## src/rtl/cv32e41s_tcm_pkg.sv

```systemverilog
// Shared types for the TCM DMA initiator: modes, completion status, FSM states
// and the command range check.
package cv32e41s_tcm_pkg;

  localparam int unsigned TCM_WORD_BYTES = 4;

  typedef enum logic [1:0] {
    MODE_COPY  = 2'd0,
    MODE_FILL  = 2'd1,
    MODE_CHECK = 2'd2,
    MODE_RSVD  = 2'd3
  } dma_mode_e;

  typedef enum logic [1:0] {
    STAT_OK      = 2'd0,
    STAT_CMD_ERR = 2'd1,
    STAT_ABORTED = 2'd2,
    STAT_BUS_ERR = 2'd3
  } dma_status_e;

  typedef enum logic [2:0] {
    S_IDLE  = 3'd0,
    S_RD    = 3'd1,
    S_RWAIT = 3'd2,
    S_WR    = 3'd3,
    S_WWAIT = 3'd4,
    S_FIN   = 3'd5
  } dma_state_e;

  // True when a byte address is misaligned or the word range runs past the TCM.
  function automatic logic range_bad(input logic [31:0] addr,
                                     input logic [31:0] len,
                                     input logic [31:0] mem_size);
    logic [33:0] end_w;
    end_w = 34'(addr[31:2]) + 34'(len);
    return (addr[1:0] != 2'b00) || (end_w > 34'(mem_size));
  endfunction

endpackage

```

## src/rtl/cv32e41s_tcm_dma_addr_gen.sv

```systemverilog
// Source/destination address and remaining-word bookkeeping for the TCM DMA.
module cv32e41s_tcm_dma_addr_gen
  import cv32e41s_tcm_pkg::*;
#(
  parameter int unsigned LEN_W = 16
) (
  input  logic             clk_i,
  input  logic             rst_i,
  input  logic             load_i,
  input  logic             adv_i,
  input  logic [31:0]      src_i,
  input  logic [31:0]      dst_i,
  input  logic [LEN_W-1:0] len_i,
  output logic [31:0]      src_o,
  output logic [31:0]      src_nxt_o,
  output logic [31:0]      dst_nxt_o,
  output logic             last_o
);

  logic [31:0]      src_d, src_q;
  logic [31:0]      dst_d, dst_q;
  logic [LEN_W-1:0] rem_d, rem_q;

  always_comb begin
    src_d = src_q;
    dst_d = dst_q;
    rem_d = rem_q;
    if (load_i) begin
      src_d = src_i;
      dst_d = dst_i;
      rem_d = len_i;
    end else if (adv_i) begin
      src_d = src_q + 32'(TCM_WORD_BYTES);
      dst_d = dst_q + 32'(TCM_WORD_BYTES);
      rem_d = rem_q - LEN_W'(1);
    end
  end

  always_ff @(posedge clk_i) begin
    if (rst_i) begin
      src_q <= '0;
      dst_q <= '0;
      rem_q <= '0;
    end else begin
      src_q <= src_d;
      dst_q <= dst_d;
      rem_q <= rem_d;
    end
  end

  // Next-cycle addresses let the top register its bus outputs without a bubble.
  assign src_o     = src_q;
  assign src_nxt_o = src_d;
  assign dst_nxt_o = dst_d;
  assign last_o    = (rem_q == LEN_W'(1));

endmodule

```

## src/rtl/cv32e41s_tcm_dma.sv

```systemverilog
// TCM b-port DMA initiator: word COPY / FILL / CHECK with abort and bus timeout,
// relying on the TCM's fixed one-cycle response.
module cv32e41s_tcm_dma
  import cv32e41s_tcm_pkg::*;
#(
  parameter int unsigned LEN_W    = 16,
  parameter int unsigned MEM_SIZE = 1024,
  parameter int unsigned TIMEOUT  = 15
) (
  input  logic             clk_i,
  input  logic             rst_i,
  input  logic             cmd_valid_i,
  output logic             cmd_ready_o,
  input  logic [1:0]       cmd_mode_i,
  input  logic [31:0]      cmd_src_i,
  input  logic [31:0]      cmd_dst_i,
  input  logic [LEN_W-1:0] cmd_len_i,
  input  logic [31:0]      cmd_pattern_i,
  input  logic             abort_i,
  output logic             busy_o,
  output logic             done_o,
  output logic [1:0]       status_o,
  output logic [LEN_W-1:0] mism_cnt_o,
  output logic [31:0]      first_mism_addr_o,
  output logic             mem_req_o,
  output logic             mem_we_o,
  output logic [3:0]       mem_be_o,
  output logic [31:0]      mem_addr_o,
  output logic [31:0]      mem_wdata_o,
  input  logic             mem_rvalid_i,
  input  logic [31:0]      mem_rdata_i
);

  localparam int unsigned TMO_W = $clog2(TIMEOUT + 1);

  dma_state_e       state_d, state_q;
  dma_mode_e        mode_d, mode_q;
  dma_status_e      status_d, status_q;
  logic [31:0]      pat_d, pat_q;
  logic [TMO_W-1:0] tmo_d, tmo_q;
  logic             abort_d, abort_q;
  logic [LEN_W-1:0] mism_d, mism_q;
  logic [31:0]      first_d, first_q;

  logic             cmd_ready_d, cmd_ready_q;
  logic             busy_d, busy_q;
  logic             done_d, done_q;
  logic             mem_req_d, mem_req_q;
  logic             mem_we_d, mem_we_q;
  logic [3:0]       mem_be_d, mem_be_q;
  logic [31:0]      mem_addr_d, mem_addr_q;
  logic [31:0]      mem_wdata_d, mem_wdata_q;

  logic             load, adv, word_done, cmd_err;
  logic [31:0]      src_cur, src_nxt, dst_nxt;
  logic             last_word;

  cv32e41s_tcm_dma_addr_gen #(.LEN_W(LEN_W)) u_addr_gen (
    .clk_i     (clk_i),
    .rst_i     (rst_i),
    .load_i    (load),
    .adv_i     (adv),
    .src_i     (cmd_src_i),
    .dst_i     (cmd_dst_i),
    .len_i     (cmd_len_i),
    .src_o     (src_cur),
    .src_nxt_o (src_nxt),
    .dst_nxt_o (dst_nxt),
    .last_o    (last_word)
  );

  // Only the addresses a mode actually uses are range-checked.
  always_comb begin
    cmd_err = 1'b0;
    unique case (dma_mode_e'(cmd_mode_i))
      MODE_COPY:  cmd_err = range_bad(cmd_src_i, 32'(cmd_len_i), 32'(MEM_SIZE)) ||
                            range_bad(cmd_dst_i, 32'(cmd_len_i), 32'(MEM_SIZE));
      MODE_FILL:  cmd_err = range_bad(cmd_dst_i, 32'(cmd_len_i), 32'(MEM_SIZE));
      MODE_CHECK: cmd_err = range_bad(cmd_src_i, 32'(cmd_len_i), 32'(MEM_SIZE));
      default:    cmd_err = 1'b1;
    endcase
  end

  always_comb begin
    state_d   = state_q;
    mode_d    = mode_q;
    status_d  = status_q;
    pat_d     = pat_q;
    tmo_d     = tmo_q;
    abort_d   = abort_q | (abort_i && (state_q != S_IDLE));
    mism_d    = mism_q;
    first_d   = first_q;
    load      = 1'b0;
    adv       = 1'b0;
    word_done = 1'b0;

    unique case (state_q)
      S_IDLE: begin
        if (cmd_valid_i) begin
          load     = 1'b1;
          mode_d   = dma_mode_e'(cmd_mode_i);
          pat_d    = cmd_pattern_i;
          status_d = STAT_OK;
          mism_d   = '0;
          first_d  = '0;
          abort_d  = 1'b0;
          tmo_d    = '0;
          if (cmd_err) begin
            state_d  = S_FIN;
            status_d = STAT_CMD_ERR;
          end else if (cmd_len_i == '0) begin
            state_d = S_FIN;
          end else begin
            state_d = (dma_mode_e'(cmd_mode_i) == MODE_FILL) ? S_WR : S_RD;
          end
        end
      end
      S_RD: begin
        state_d = S_RWAIT;
        tmo_d   = '0;
      end
      S_WR: begin
        state_d = S_WWAIT;
        tmo_d   = '0;
      end
      S_RWAIT, S_WWAIT: begin
        if (mem_rvalid_i) begin
          if (state_q == S_RWAIT && mode_q == MODE_COPY) begin
            state_d = S_WR;
          end else begin
            word_done = 1'b1;
          end
          if (state_q == S_RWAIT && mode_q == MODE_CHECK && mem_rdata_i != pat_q) begin
            if (mism_q != {LEN_W{1'b1}}) mism_d = mism_q + LEN_W'(1);
            if (mism_q == '0) first_d = src_cur;
          end
        end else if (tmo_q == TMO_W'(TIMEOUT - 1)) begin
          state_d  = S_FIN;
          status_d = STAT_BUS_ERR;
        end else begin
          tmo_d = tmo_q + TMO_W'(1);
        end
      end
      S_FIN:   state_d = S_IDLE;
      default: state_d = S_IDLE;
    endcase

    // Abort is honoured only at a word boundary; the last word always ends OK.
    if (word_done) begin
      adv = 1'b1;
      if (last_word) begin
        state_d = S_FIN;
      end else if (abort_q || abort_i) begin
        state_d  = S_FIN;
        status_d = STAT_ABORTED;
      end else begin
        state_d = (mode_q == MODE_FILL) ? S_WR : S_RD;
      end
    end

    cmd_ready_d = (state_d == S_IDLE);
    busy_d      = (state_d != S_IDLE);
    done_d      = (state_d == S_FIN);
    mem_req_d   = (state_d == S_RD) || (state_d == S_WR);
    mem_we_d    = (state_d == S_WR);
    mem_be_d    = mem_req_d ? 4'hF : 4'h0;
    mem_addr_d  = (state_d == S_RD) ? src_nxt :
                  (state_d == S_WR) ? dst_nxt : 32'h0;
    mem_wdata_d = (state_d != S_WR)  ? 32'h0 :
                  (mode_d == MODE_FILL) ? pat_d : mem_rdata_i;
  end

  always_ff @(posedge clk_i) begin
    if (rst_i) begin
      state_q     <= S_IDLE;
      mode_q      <= MODE_COPY;
      status_q    <= STAT_OK;
      pat_q       <= '0;
      tmo_q       <= '0;
      abort_q     <= 1'b0;
      mism_q      <= '0;
      first_q     <= '0;
      cmd_ready_q <= 1'b1;
      busy_q      <= 1'b0;
      done_q      <= 1'b0;
      mem_req_q   <= 1'b0;
      mem_we_q    <= 1'b0;
      mem_be_q    <= 4'h0;
      mem_addr_q  <= '0;
      mem_wdata_q <= '0;
    end else begin
      state_q     <= state_d;
      mode_q      <= mode_d;
      status_q    <= status_d;
      pat_q       <= pat_d;
      tmo_q       <= tmo_d;
      abort_q     <= abort_d;
      mism_q      <= mism_d;
      first_q     <= first_d;
      cmd_ready_q <= cmd_ready_d;
      busy_q      <= busy_d;
      done_q      <= done_d;
      mem_req_q   <= mem_req_d;
      mem_we_q    <= mem_we_d;
      mem_be_q    <= mem_be_d;
      mem_addr_q  <= mem_addr_d;
      mem_wdata_q <= mem_wdata_d;
    end
  end

  assign cmd_ready_o       = cmd_ready_q;
  assign busy_o            = busy_q;
  assign done_o            = done_q;
  assign status_o          = status_q;
  assign mism_cnt_o        = mism_q;
  assign first_mism_addr_o = first_q;
  assign mem_req_o         = mem_req_q;
  assign mem_we_o          = mem_we_q;
  assign mem_be_o          = mem_be_q;
  assign mem_addr_o        = mem_addr_q;
  assign mem_wdata_o       = mem_wdata_q;

endmodule

```

## config.mk

```make
export PLATFORM = asap7
export DESIGN_NAME = cv32e41s_tcm_dma
export DESIGN_NICKNAME = d
export VERILOG_FILES = /design/src/rtl/cv32e41s_tcm_pkg.sv /design/src/rtl/cv32e41s_tcm_dma_addr_gen.sv /design/src/rtl/cv32e41s_tcm_dma.sv
export SDC_FILE = /design/constraint.sdc
export NUM_CORES = 1
export LEC_CHECK = 0
export ABC_AREA = 1
export BUFFER_PORTS_ARGS = -buffer_cell BUFx2_ASAP7_75t_R
export CORE_MARGIN = 2
export CORE_UTILIZATION = 56
export CORNER = WC
export DETAILED_ROUTE_END_ITERATION = 6
export PLACE_DENSITY = 0.79
export SYNTH_ARGS = -nofsm -noshare
export SYNTH_HDL_FRONTEND = slang
export SYNTH_SLANG_ARGS = --single-unit
```

## constraint.sdc

```tcl
# times in ps, capacitances in fF
create_clock -name clk_i -period 1077 [get_ports clk_i]
set_clock_uncertainty 20 [all_clocks]
set_input_delay 215.4 -clock clk_i [delete_from_list [all_inputs] [get_ports clk_i]]
set_output_delay 215.4 -clock clk_i [all_outputs]
set_load 1 [all_outputs]
```

==> summary.md, run 1 <==
| Metric | Value |
|---|---|
| Mapped Cells | `2102` |
| CTS tree | `done` |
| Setup TNS | `0 ps` |
| Max Fclk | `1160 MHz` |
| Worst Path Required | `1179 ps` |
| Die X-Extent | `25.1 um` |
| Cell Count, Final, Fillers Out | `2468` |
| Pre-antenna DRT Iters | `4` |
| Crit. End Element | `flip-flop` |
| Clock Tree Buf Depth | `3` |
| Via-per-instance ratio | `7.48` |
| Max VDD drop | `0.00186 V` |
| CTS resizes | `0` |
| # diodes | `0` |
| Max-capacitance violation count | `0` |
| Crit start category | `input pin` |
| Util after Layout | `0.623` |
| Part of the cycle the worst path needs | `0.804` |
| Starting Density | `0.572` |
| Starting DRC count in detailed routing | `264` |
| RSZ-0062 raised after global routing | `false` |
| P_int | `0.620 mW` |
| CTS buffer count | `30` |
| Hold-fix buffers at CTS | `0` |
| Clock sink count | `241` |
| Clock network power share | `0.165` |
| Largest net degree at the start of global routing | `76` |
| Share of cells above drive strength 1 | `0.344` |
| DP HPWL | `4960 um` |
| Post-CTS setup buffers | `0` |
| Combinational power share | `0.496` |
| Final non-filler cell area | `273 um^2` |
| Synthesis Warnings | `1` |
| Area after DPL | `265 um^2` |
| Hold Crit Class | `flip-flop to flip-flop` |
| Crit Path Category | `input pin to flip-flop` |
| Die Height | `25.1 um` |
| Total GRT Usage | `0.112` |
| Root buffer cell | `BUFx4` |
| FFs w/ async S/R, synth | `0` |
| Slew HR | `0.0834` |
| Avg Inst Size Synth | `0.119 um^2` |
| Num ports | `274` |
| Power per cell area | `3820 nW/um^2` |
| Final setup fails | `0` |
| Worst-skew pair later-pin latency | `153 ps` |
| Leak | `3190 nW` |
| Worst-path fanout max | `32` |
| Worst-path clk slew | `22 ps` |
| Routed len/inst | `2.47 um` |
| Die area | `632 um^2` |
| Routed via count | `18500` |
| Synth unique cells | `43` |
| Power share of the sequential group | `0.338` |
| # placed instances | `2416` |
| Final Critical Period | `866 ps` |
| GPL Wtd Cong | `0.589` |
| Site Rows | `77` |
| M3 routed WL | `2720 um` |
| Synth Cell Area | `250 um^2` |
| Most used DFF post-synth | `DFFHQNx1` |
| Final #Nets | `2445` |
| Worst-Margin Slew | `293 ps` |
| Number of port buffers | `273` |
| Final hold violations | `0` |
| Net Sw Frac | `0.401` |
| Syn Nets | `2253` |
| Register area share after synthesis | `0.281` |
| DR WL M4 | `843 um` |
| Status | `finished clean` |
| WL M2 | `2280 um` |
| Area Overhead vs Synth | `8.99%` |
| H-Tree Depth | `1` |
| Number of global-route vias before repair | `16800` |
| Max-slew violation count | `0` |
| Residual DRC | `0` |
| Antenna-violating nets left | `0` |
| Post-Route WL | `6090 um` |
| Global-route wire length before repair | `9280 um` |
| Synth Register Bits | `241` |
| Worst Path Arrival | `968 ps` |
| Total core area | `438 um^2` |
| NetSw | `0.417 mW` |
| Gr ovfl total | `0` |
[area by class of cell]
cell class	instances	area, um^2
Tap cell	154	4.49
Clock inverter	3	0.248
Multi-Input combinational cell	1413	155
Sequential cell	241	70.3
Timing Repair Buffer	286	21.2
Inverter	322	14.3
Clock buffer	49	7.22
Fill cell	2292	165
[flip-flops by register name, indices dropped and copies added (netlist names), 2 cells and up]
signal and flops:
status_o 2, mism_cnt_o 16, first_mism_addr_o 32, state_q 3, u_addr_gen.rem_q 16, pat_q 32
mem_addr_o 32, tmo_q 4, mem_wdata_o 32, mode_q 2, u_addr_gen.src_o 32, u_addr_gen.dst_q 32
[synth_stat cells (5+ instances only)]
master | number | area, um^2
AND2x2 | 70 | 6.12
AND3x1 | 76 | 6.65
AND4x1 | 23 | 2.35
AND5x1 | 20 | 2.33
AO21x1 | 51 | 4.46
AO22x2 | 29 | 4.23
AO32x1 | 10 | 1.17
AOI211x1 | 38 | 6.65
AOI21x1 | 121 | 14.1
BUFx2 | 97 | 7.07
BUFx3 | 14 | 1.22
BUFx6f | 10 | 1.46
DFFHQNx1 | 241 | 70.3
INVx1 | 314 | 13.7
INVx2 | 7 | 0.408
NAND2x1 | 193 | 16.9
NAND2x2 | 10 | 1.46
NAND3x1 | 24 | 3.85
NOR2x1 | 221 | 19.3
NOR2x2 | 6 | 0.875
NOR3x1 | 9 | 1.44
OA211x2 | 23 | 2.68
OA21x2 | 143 | 14.6
OAI21x1 | 77 | 8.98
OAI22x1 | 5 | 0.729
OR2x2 | 5 | 0.437
OR3x1 | 62 | 5.42
OR4x1 | 11 | 1.12
OR5x1 | 12 | 1.40
XNOR2x2 | 56 | 8.98
XOR2x2 | 93 | 14.9
[path summary, 6_finish.rpt]
path / from / endpoint / depth (start not counted) / slack [ps]
setup / recovery: cmd_len_i[1] / mem_addr_o[0] / 19 / 211
hold / removal: u_addr_gen.rem_q[10] / u_addr_gen.rem_q[10] / 1 / 72
setup reg to reg: mism_cnt_o[0] / mism_cnt_o[10] / 14 / 235
hold reg to reg: u_addr_gen.rem_q[10] / u_addr_gen.rem_q[10] / 1 / 72
[metal layers]
metal / up-vias / share of wire / track usage
M7: - / 0 / 0
M6: 0 / 0 / 0
M5: 4 / 0.040 / 0.0279
M4: 198 / 0.14 / 0.0379
M3: 1206 / 0.45 / 0.209
M2: 9819 / 0.37 / 0.271
M1: 7232 / - / -
[metrics by stage]
stage / setup WS (ps) / hold WS, ps / power (mW)
after floorplan: 208 / 64.1 / 0.807
after global placement: 84.7 / 68.2 / 0.868
after detailed placement: 68.0 / 69.6 / 0.873
after CTS: 226 / 70.1 / 1.04
after global routing: 191 / 65.2 / 1.08
final: 211 / 71.5 / 1.04
[critical path, stage by stage]
cell     delay, ps
BUFx2           52
INVx1           42
NAND2x1         26
AOI21x1         29
AOI21x1         30
OAI21x1         48
AOI21x1         36
OAI21x1         47
AND2x2          54
XOR2x1          36
NOR2x1          20
NAND2x1         23
NOR2x1          21
AOI21x1         20
NOR2x1          28
AOI21x1         24
OAI21x1         36
NOR2x2          99
AO22x2          59
[layout by cell type, fill, tap and decap left out, types with 8 or more instances in the layout]
cell      instances
OR3x1            62
AND5x1           20
DFFHQNx1        241
BUFx8            27
NAND2x1         193
AND4x1           23
INVx2             8
NAND2x2          10
OA21x2          143
XOR2x2           93
OA211x2          23
OR4x1            11
OAI21x1          77
NAND3x1          24
BUFx2           287
AND2x2           70
AOI211x1         38
AO21x1           51
AOI21x1         121
NOR3x1            9
AO22x2           29
INVx1           311
AND3x1           76
NOR2x1          221
AO32x1           10
XNOR2x2          56
OR5x1            12
[cells by family (layout without fill, tap and decap cells)]
kind of cell,count (synthesis),in the layout,synth area share
AND/OR/NAND/NOR,747,747,0.281
AO/OA/AOI/OAI,508,508,0.237
buffers and inverters,448,660,0.0998
flip-flops,241,241,0.281
XOR/XNOR,154,154,0.0990
adder cells (fa/ha/maj),4,4,0.00210
[power by group through the flow]
stage	registers, mW	logic [mW]	clock network, mW
after floorplan	0.352	0.454	0
after global placement	0.359	0.509	0
after detailed placement	0.360	0.514	0
after CTS	0.352	0.515	0.173
after global routing	0.355	0.542	0.181
final	0.352	0.517	0.172
(Power assumes the default switching activity.)
==> run 2, diff against run 1 <==
- CORE_UTILIZATION: 56 -> 53
- clock period: 1077 -> 750 ps (I/O delays scaled with it)
==> summary.md, run 2 (synthesis gave the netlist of run 1 again) <==
| Metric | Value |
|---|---|
| Status | `finished clean` |
| Max-slew violation count | `0 (unchanged)` |
| Antenna-violating nets left | `0 (unchanged)` |
| Crit-path most repeated cell | `NAND2x2` |
| CTS tree | `done` |
| Power per cell area | `5290 nW/um^2 (+39%)` |
| Crit start category | `input pin` |
| Worst-Margin Slew | `267 ps (-26.8 ps)` |
| Root buffer cell | `BUFx8` |
| Share of cells above drive strength 1 | `0.405 (+0.0610)` |
| DP HPWL | `5230 um (+5.5%)` |
| Number of port buffers | `273 (unchanged)` |
| Combinational power share | `0.521 (+0.025)` |
| Final #Nets | `2664 (+9.0%)` |
| Site Rows | `79 (+2.6%)` |
| CTS buffer count | `15 (-50%)` |
| Clock Tree Buf Depth | `3 (unchanged)` |
| Power, Total | `1.55 mW (+48%)` |
| Worst-path clk slew | `23 ps (about the same)` |
| Via-per-instance ratio | `7.27 (-2.8%)` |
| Sequential cell area | `70.3 um^2 (unchanged)` |
| Routed via count | `19500 (+5.5%)` |
| R2r setup slk | `20 ps (-214 ps)` |
| Total core area | `462 um^2 (+5.5%)` |
| Slew HR | `0.167 (+0.0837)` |
| Final Critical Period | `737 ps` |
| Pre-antenna DRT Iters | `6 (+2)` |
| Clock sink count | `241 (unchanged)` |
| Global-route wire length before repair | `9600 um (+3.5%)` |
| RSZ-0062 raised after global routing | `true` |
| Routed len/inst | `2.38 um (-3.3%)` |
| Fillers | `2376 (+3.7%)` |
| Hold Crit Class | `input pin to flip-flop` |
| CP max-delay cell | `XOR2x2` |
| Worst-path fanout max | `18 (-44%)` |
| Worst Path Required | `819 ps (-360 ps)` |
| Starting DRC count in detailed routing | `320 (+21%)` |
| Die area | `662 um^2 (+4.8%)` |
| Crit. End Element | `flip-flop` |
| Max-capacitance violation count | `0 (unchanged)` |
| P_int | `0.922 mW (+49%)` |
| Worst-skew pair later-pin latency | `122 ps (-31 ps)` |
| Hold_ws | `45.3 ps (-26.2 ps)` |
| Die Height | `25.7 um (+2.4%)` |
| Crit Path Category | `input pin to flip-flop` |
| Starting Density | `0.542 (-0.0298)` |
| Worst Path Arrival | `806 ps (-162 ps)` |
| Clock network power share | `0.152 (-0.013)` |
| Largest net degree at the start of global routing | `73 (-3.9%)` |
| Power share of the sequential group | `0.326 (-0.012)` |
| Die X-Extent | `25.7 um (+2.4%)` |
| Max Fclk | `1360 MHz` |
| Most common cell after layout, fill and taps aside | `BUFx2` |
| Worst path top cell family by delay | `simple AND/OR/NAND/NOR gates` |
| Final hold violations | `0 (unchanged)` |
| GPL Wtd Cong | `0.594 (+0.75%)` |
| Part of the cycle the worst path needs | `0.983` |
| NetSw | `0.620 mW (+49%)` |
| Final non-filler cell area | `292 um^2 (+7.2%)` |
| H-Tree Depth | `1 (unchanged)` |
| Bufs and invs on worst path | `5 (+3)` |
| Num ports | `274 (unchanged)` |
| # diodes | `0 (unchanged)` |
| Crit-path cells | `BUFx6f -> XNOR2x1 -> INVx2 -> NAND2x2 -> NOR2x1 -> AND2x2 -> NAND2x2 -> NAND2x2 -> BUFx3 -> XOR2x2 -> NAND2x1 -> NOR3x1 -> INVx1 -> NOR3x1 -> AOI21x1 -> NOR2x1 -> AOI21x1 -> OAI21x1 -> NAND2x2 -> BUFx12f -> AOI211x1` |
| Number of global-route vias before repair | `17800 (+6.1%)` |
| Post-Route WL | `6390 um (+5.0%)` |
| Setup TNS | `0 ps (unchanged)` |
| Residual DRC | `0 (unchanged)` |
| Area Overhead vs Synth | `16.8%` |
| CP max stage delay | `48 ps (-50 ps)` |
| Multi-input gate area | `156 um^2 (+0.52%)` |
| Area after DPL | `283 um^2 (+6.5%)` |
| Final setup fails | `0 (unchanged)` |
| Total GRT Usage | `0.111 (-0.000758)` |
| Max VDD drop | `0.00377 V (+100%)` |
| Net Sw Frac | `0.401 (+0.000479)` |
| Commonest cells after routing, fill and taps aside | `BUFx2, INVx1, DFFHQNx1` |
| Gr ovfl total | `0 (unchanged)` |
| Leak | `3550 nW (+11%)` |
run 2: cell types whose count changed in the layout (fill, tap and decap cells not counted), sizes merged:
cell and delta:
INV +1, CKINVDC +1, BUF +205
run 2: worst register-to-register path, delay by kind of cell (launching register included):
family	cells	stage delay, ps
simple gates	10	446
compound gates	3	111
flops	1	86
buf+inv	1	46
run 2: timing repair:
item	CTS	global route
pin swaps	2	33
hold buffers	0	0
cloned	0	1
setup buffers	1	19
gates resized for setup	0	64
setup endpoints to repair	3	84
run 2: through the flow:
step,utilization,cells,worst slack (ps)
2_1_floorplan,-,2102,-37.0
3_3_place_gp,0.612,2633,-112
3_5_place_dp,0.612,2633,-123
4_1_cts,0.625,2659,1.12
5_1_grt,0.633,2679,-11.1
6_report,0.633,2679,12.8
run 2: routing by layer:
metal,GRT usage,wire [um],up-vias
M1,-,-,7654
M2,0.268,2390,10300
M3,0.215,2940,1319
M4,0.0310,843,165
M5,0.0256,219,0
M6,0,0,0
M7,0,0,-
run 2: worst paths after layout:
| check | from | cells after the start | to |
|---|---|---|---|
| max | cmd_len_i[9] | 21 | mem_wdata_o[25] |
| min | mem_rdata_i[31] | 3 | mem_wdata_o[31] |
| max reg2reg | mism_cnt_o[1] | 14 | mism_cnt_o[9] |
| min reg2reg | u_addr_gen.rem_q[10] | 1 | u_addr_gen.rem_q[10] |
run 2: layout make-up:
| class | count | share of cell area |
|---|---|---|
| Sequential cell | 241 | 0.240 |
| Timing Repair Buffer | 520 | 0.140 |
| Tap cell | 158 | 0.0158 |
| Clock buffer | 20 | 0.0190 |
| Clock inverter | 5 | 0.00254 |
| Inverter | 322 | 0.0492 |
| Multi-Input combinational cell | 1413 | 0.533 |
run 2: power groups by stage:
stage / Clock, mW / Sequential (mW) / Combinational, mW
2_1_floorplan: 0 / 0.506 / 0.659
3_3_place_gp: 0 / 0.514 / 0.775
3_5_place_dp: 0 / 0.515 / 0.786
4_1_cts: 0.236 / 0.504 / 0.789
5_1_grt: 0.244 / 0.509 / 0.843
6_report: 0.235 / 0.504 / 0.806
